[src/rtl/lsu_pkg.sv]
// Shared types and constants for the load/store unit: FSM states, funct3
// access-size encodings, byte-enable patterns and an access-size decoder.
package lsu_pkg;

  typedef enum logic [1:0] {
    IDLE = 2'd0,
    REQ  = 2'd1,
    WAIT = 2'd2,
    DONE = 2'd3
  } state_t;

  typedef enum logic [1:0] {
    SZ_B = 2'd0,
    SZ_H = 2'd1,
    SZ_W = 2'd2
  } size_t;

  localparam logic [2:0] F3_B  = 3'b000;
  localparam logic [2:0] F3_H  = 3'b001;
  localparam logic [2:0] F3_W  = 3'b010;
  localparam logic [2:0] F3_BU = 3'b100;
  localparam logic [2:0] F3_HU = 3'b101;

  localparam logic [3:0] BE_BYTE = 4'b0001;
  localparam logic [3:0] BE_HALF = 4'b0011;
  localparam logic [3:0] BE_WORD = 4'b1111;

  // Unused encodings (011, 110, 111) fall through to a full-word access.
  function automatic size_t decode_size(input logic [2:0] f3);
    case (f3)
      F3_B, F3_BU: decode_size = SZ_B;
      F3_H, F3_HU: decode_size = SZ_H;
      default:     decode_size = SZ_W;
    endcase
  endfunction

endpackage

[src/rtl/lsu_align.sv]
// Combinational lane steering: byte enables and replicated write data for the
// request being issued, plus extraction and extension of the returned load word.
module lsu_align
  import lsu_pkg::*;
(
  input  logic [2:0]  funct3,
  input  logic [1:0]  offset,
  input  logic [31:0] store_data,
  input  logic [2:0]  ld_funct3,
  input  logic [1:0]  ld_offset,
  input  logic [31:0] rdata,
  output logic [3:0]  be,
  output logic [31:0] wdata,
  output logic [31:0] load_ext,
  output logic        misalign
);

  size_t       req_size;
  size_t       ld_size;
  logic [31:0] shifted;
  logic        sign_ext;

  always_comb begin
    req_size = decode_size(funct3);
    be       = BE_WORD;
    wdata    = store_data;
    misalign = 1'b0;
    case (req_size)
      SZ_B: begin
        be    = BE_BYTE << offset;
        wdata = {4{store_data[7:0]}};
      end
      SZ_H: begin
        be       = BE_HALF << offset;
        wdata    = {2{store_data[15:0]}};
        misalign = offset[0];
      end
      default: begin
        be       = BE_WORD;
        wdata    = store_data;
        misalign = |offset;
      end
    endcase
  end

  // Shift the addressed lane down to bit 0; funct3[2] marks the unsigned forms.
  always_comb begin
    ld_size  = decode_size(ld_funct3);
    shifted  = rdata >> {ld_offset, 3'b000};
    sign_ext = ~ld_funct3[2];
    load_ext = rdata;
    case (ld_size)
      SZ_B:    load_ext = {{24{sign_ext & shifted[7]}}, shifted[7:0]};
      SZ_H:    load_ext = {{16{sign_ext & shifted[15]}}, shifted[15:0]};
      default: load_ext = rdata;
    endcase
  end

endmodule

[src/rtl/lsu.sv]
// Load/store unit: a four-state bus handshake FSM that issues one aligned
// word-bus access per MEM-stage request and returns extended load data.
module lsu
  import lsu_pkg::*;
#(
  parameter int XLEN = 32
) (
  input  logic            clock,
  input  logic            reset,
  input  logic            mem_load,
  input  logic            mem_store,
  input  logic [2:0]      funct3,
  input  logic [XLEN-1:0] address,
  input  logic [XLEN-1:0] store_data,
  output logic [XLEN-1:0] load_data,
  output logic            stall,
  output logic            misalign,
  output logic            bus_req,
  output logic            bus_we,
  output logic [XLEN-1:0] bus_addr,
  output logic [3:0]      bus_be,
  output logic [XLEN-1:0] bus_wdata,
  input  logic            bus_gnt,
  input  logic            bus_rvalid,
  input  logic [XLEN-1:0] bus_rdata
);

  state_t          state;
  state_t          state_next;
  logic            request;
  logic            misalign_raw;
  logic            start;
  logic            rsp_done;
  logic [3:0]      be_next;
  logic [XLEN-1:0] wdata_next;
  logic [XLEN-1:0] load_ext;
  logic [2:0]      ld_funct3;
  logic [1:0]      ld_offset;

  lsu_align u_align (
    .funct3     (funct3),
    .offset     (address[1:0]),
    .store_data (store_data),
    .ld_funct3  (ld_funct3),
    .ld_offset  (ld_offset),
    .rdata      (bus_rdata),
    .be         (be_next),
    .wdata      (wdata_next),
    .load_ext   (load_ext),
    .misalign   (misalign_raw)
  );

  assign request  = mem_load | mem_store;
  assign start    = (state == IDLE) & request & ~misalign_raw;
  assign rsp_done = ((state == REQ) & bus_gnt & bus_rvalid) |
                    ((state == WAIT) & bus_rvalid);

  always_ff @(posedge clock) begin
    if (reset) state <= IDLE;
    else       state <= state_next;
  end

  // DONE always returns to IDLE so the request still visible there is never reissued.
  always_comb begin
    state_next = state;
    stall      = 1'b0;
    misalign   = 1'b0;
    bus_req    = 1'b0;
    case (state)
      IDLE: begin
        misalign = request & misalign_raw;
        stall    = start;
        if (start) state_next = REQ;
      end
      REQ: begin
        stall   = 1'b1;
        bus_req = 1'b1;
        if (bus_gnt) state_next = bus_rvalid ? DONE : WAIT;
      end
      WAIT: begin
        stall = 1'b1;
        if (bus_rvalid) state_next = DONE;
      end
      DONE: begin
        state_next = IDLE;
      end
      default: state_next = IDLE;
    endcase
  end

  // Bus fields and load-steering info are captured once at launch and held.
  always_ff @(posedge clock) begin
    if (reset) begin
      bus_addr  <= '0;
      bus_we    <= 1'b0;
      bus_be    <= '0;
      bus_wdata <= '0;
      ld_funct3 <= '0;
      ld_offset <= '0;
      load_data <= '0;
    end else begin
      if (start) begin
        bus_addr  <= {address[XLEN-1:2], 2'b00};
        bus_we    <= mem_store;
        bus_be    <= be_next;
        bus_wdata <= wdata_next;
        ld_funct3 <= funct3;
        ld_offset <= address[1:0];
      end
      if (rsp_done & ~bus_we) load_data <= load_ext;
    end
  end

endmodule
[config.mk]
export PLATFORM = asap7
export DESIGN_NAME = lsu
export DESIGN_NICKNAME = d
export VERILOG_FILES = /design/src/rtl/lsu_pkg.sv /design/src/rtl/lsu_align.sv /design/src/rtl/lsu.sv
export SDC_FILE = /design/constraint.sdc
export NUM_CORES = 1
export LEC_CHECK = 0
export ABC_CLOCK_PERIOD_IN_PS = 285
export BUFFER_PORTS_ARGS = -buffer_cell BUFx2_ASAP7_75t_R
export CAP_MARGIN = 10
export CORE_ASPECT_RATIO = 0.6
export CORE_MARGIN = 1
export CORE_UTILIZATION = 52
export CORNER = TC
export DETAILED_ROUTE_END_ITERATION = 8
export PLACE_DENSITY = 0.89
export SYNTH_ARGS = -nofsm -noshare
export SYNTH_HDL_FRONTEND = slang
export SYNTH_SLANG_ARGS = --single-unit
[constraint.sdc]
# times in ps, capacitances in fF
create_clock -name clock -period 285 [get_ports clock]
set_input_delay 28.5 -clock clock [delete_from_list [all_inputs] [get_ports clock]]
set_output_delay 28.5 -clock clock [all_outputs]
set_load 1 [all_outputs]
==> results.yml <==
power:
  cellPowerDensity_nw_per_um2: 12760
  ir_drop_mv: 5.065
  p_leak_nw: 92.87
  p_total_mw: 1.264
finish:
  final_nets: 974
  final_cell_mix: "BUFx2 (212), INVx1 (120), DFFHQNx1 (106)"
  final_common_cell: "BUFx2"
  syn_to_final_growth_pct: 23.16
  final_cells: 944
  fill_cells: 798
  drive_above_1_share: 0.5469
  seqCellArea_um2: 30.91
  antenna-diode-count: 0
  final_util: 0.6555
  multi_input_area_um2: 39.28
timing:
  tightest_slew_ps: 98.76
  fin_skew_ps: 4.152
  rsz0062_at_grt: "false"
  timing.final.max_slew_violations: 0
  setup_viol: 0
  timing.final.hold_violations: 0
  finalCritPeriodShare: 0.9572
  fmaxAchievable_mhz: 3666
  post-route-min-period_ps: 272.8
  slew_headroom: 0.6914
  setup_tns_ps: 0
grt:
  grt_pass1_wl_um: 3107
  grt_usage: 0.1150
  grt_overflow: 0
  grt_max_degree: 74
  grt_pass1_vias: 6154
place:
  portBuffers: 206
  routabilityCongestion: 0.5649
  dp.final_hpwl_um: 1556
  post-place-cells: 914
route:
  drtPass1Iterations: 4
  final_antenna_net_count: 0
  wl_um: 2026
  drc: 0
  routedWlPerCell_um: 2.146
  via_per_inst: 7.260
  vias: 6853
  drt-initial-drc-count: 138
clocking:
  tritoncts: "built"
  htreeDepth: 3
  cts_sinks: 106
  cts_root_buffer: "BUFx4"
  cts_max_path_buffers: 2
  cts_resized: 0
  clk_pin_slew_ps: 33
  clock_latency_ps: 68
  cts_buffers: 9
die:
  initial_core_util: 0.5322
  die_area_um2: 210.0
  rows: 35
  ios: 209
  core_um2: 151.0
  die-height_um: 11.63
  die_width_um: 18.05
worst_setup_path:
  crit_buf_inv: 1
  timing.critical_path.required_ps: 257
  rr_worst_depth: 7
  slowest_delay_ps: 57
  crit_path_max_fanout: 3
  cp_top_family: "compound AO/OA/AOI/OAI gates"
  path_depth: 4
  slowest_stage: "DFFHQNx1"
  critPathCaptureType: "output port"
  cp-start-kind: "register"
  worstSetupPathType: "reg -> out"
  path_cells: "OA211x2, OA21x2, OR3x1, BUFx2"
  arrival_ps: 244
run:
  max_cap_violations: 0
yosys:
  yosysSeqAreaShare: 0.3845
  ys_ff_latch: 106
  synth_area_um2: 80.39
  ys.warnings.count: 1
  ys_types: 29
  ys_top_cells_by_area: "DFFHQNx1 (38%), OA211x2 (15%), OR2x2 (6.7%)"
  synth_top_area_share: 0.3845
  avgSynthCellArea_um2: 0.1195
  synth_top_area_cell: "DFFHQNx1"
  synth_cells: 673
hold_path:
  min_path_type: "in -> reg"
  whs_path_depth: 4
status:
  status: "completed"
## what timing repair did
| item | CTS | global route |
|---|---|---|
| setup buffers | 3 | 5 |
| endpoints found under the setup margin | 2 | 1 |
| pin swaps | 0 | 2 |
| hold endpoints to repair | 12 | 1 |
| hold buffers | 5 | 1 |
## sequential cells by signal, summed over array words and instances, names as in the netlist
register	count
state	2
ld_offset	2
bus_wdata	32
load_data	32
ld_funct3	3
bus_we	1
bus_addr	30
bus_be	4
## report_power, final
part	internal, mW	switching [mW]
registers	0.521	0.0193
clock network	0.146	0.166
logic	0.214	0.197
total	0.881	0.383
## logic make-up after synthesis
family	synth area share
AO/OA/AOI/OAI	0.2635
XOR/XNOR	0.001995
adder cells (fa/ha/maj)	0.001632
buffers and inverters	0.1264
flip-flops	0.3845
other	0.0005441
AND/OR/NAND/NOR	0.2214
## synthesized netlist by cell type (all sizes together)
cell type  count
INV          124
DFFHQN       106
OA211        102
OR2           62
BUF           57
AO21          42
AND2          40
OR3           36
NAND2         23
AND3          20
AND4          16
OA21           9
OAI21          9
AOI221         8
AOI22          7
AO211          2
AOI21          2
NOR2           2
AO32           1
AOI211         1
MAJ            1
NOR3           1
TIELO          1
XNOR2          1
## worst register-to-register path: stages, from the launching register on
cell,delay [ps]
DFFHQNx1,59
BUFx3,20
BUFx3,20
AND3x1,33
OA21x2,35
BUFx6f,27
OA21x2,45
AOI221x1,25
## final timing paths
check                   from       endpoint  slack (ps)
setup / recovery    state[0]          stall          12
hold / removal    address[1]      bus_be[3]           2
setup reg to reg    state[1]  load_data[13]          16
hold reg to reg    bus_be[2]      bus_be[2]          58
## layer usage
metal | wire length, µm | vias up | global-route usage | part of all wire
M1 | - | 2633 | - | -
M2 | 804 | 3467 | 0.2956 | 0.40
M3 | 781 | 595 | 0.1804 | 0.39
M4 | 317 | 158 | 0.05810 | 0.16
M5 | 122 | 0 | 0.03824 | 0.060
M6 | 0 | 0 | 0 | 0
M7 | 0 | - | 0 | 0
## metrics by stage
| stage | hold WS (ps) | setup WS (ps) | instance area, µm² |
|---|---|---|---|
| after CTS | 0.4398 | 1.664 | 98.50 |
| after global routing | 0.6960 | 0.3940 | 99.01 |
| after floorplan | 42.01 | 31.31 | 80.44 |
| after detailed placement | 58.44 | 19.18 | 95.02 |
| final | 2.115 | 12.19 | 99.01 |
| after global placement | 58.43 | 21.95 | 95.02 |
## cell type report
| cell class | instances | share of cell area |
|---|---|---|
| Timing Repair Buffer | 241 | 0.1852 |
| Clock inverter | 4 | 0.009571 |
| Inverter | 124 | 0.05551 |
| Clock buffer | 12 | 0.01929 |
| Tie cell | 2 | 0.0008835 |
| Tap cell | 70 | 0.02062 |
| Sequential cell | 106 | 0.3122 |
| Multi-Input combinational cell | 385 | 0.3967 |
Note: power is estimated with default switching activity, not from simulation.
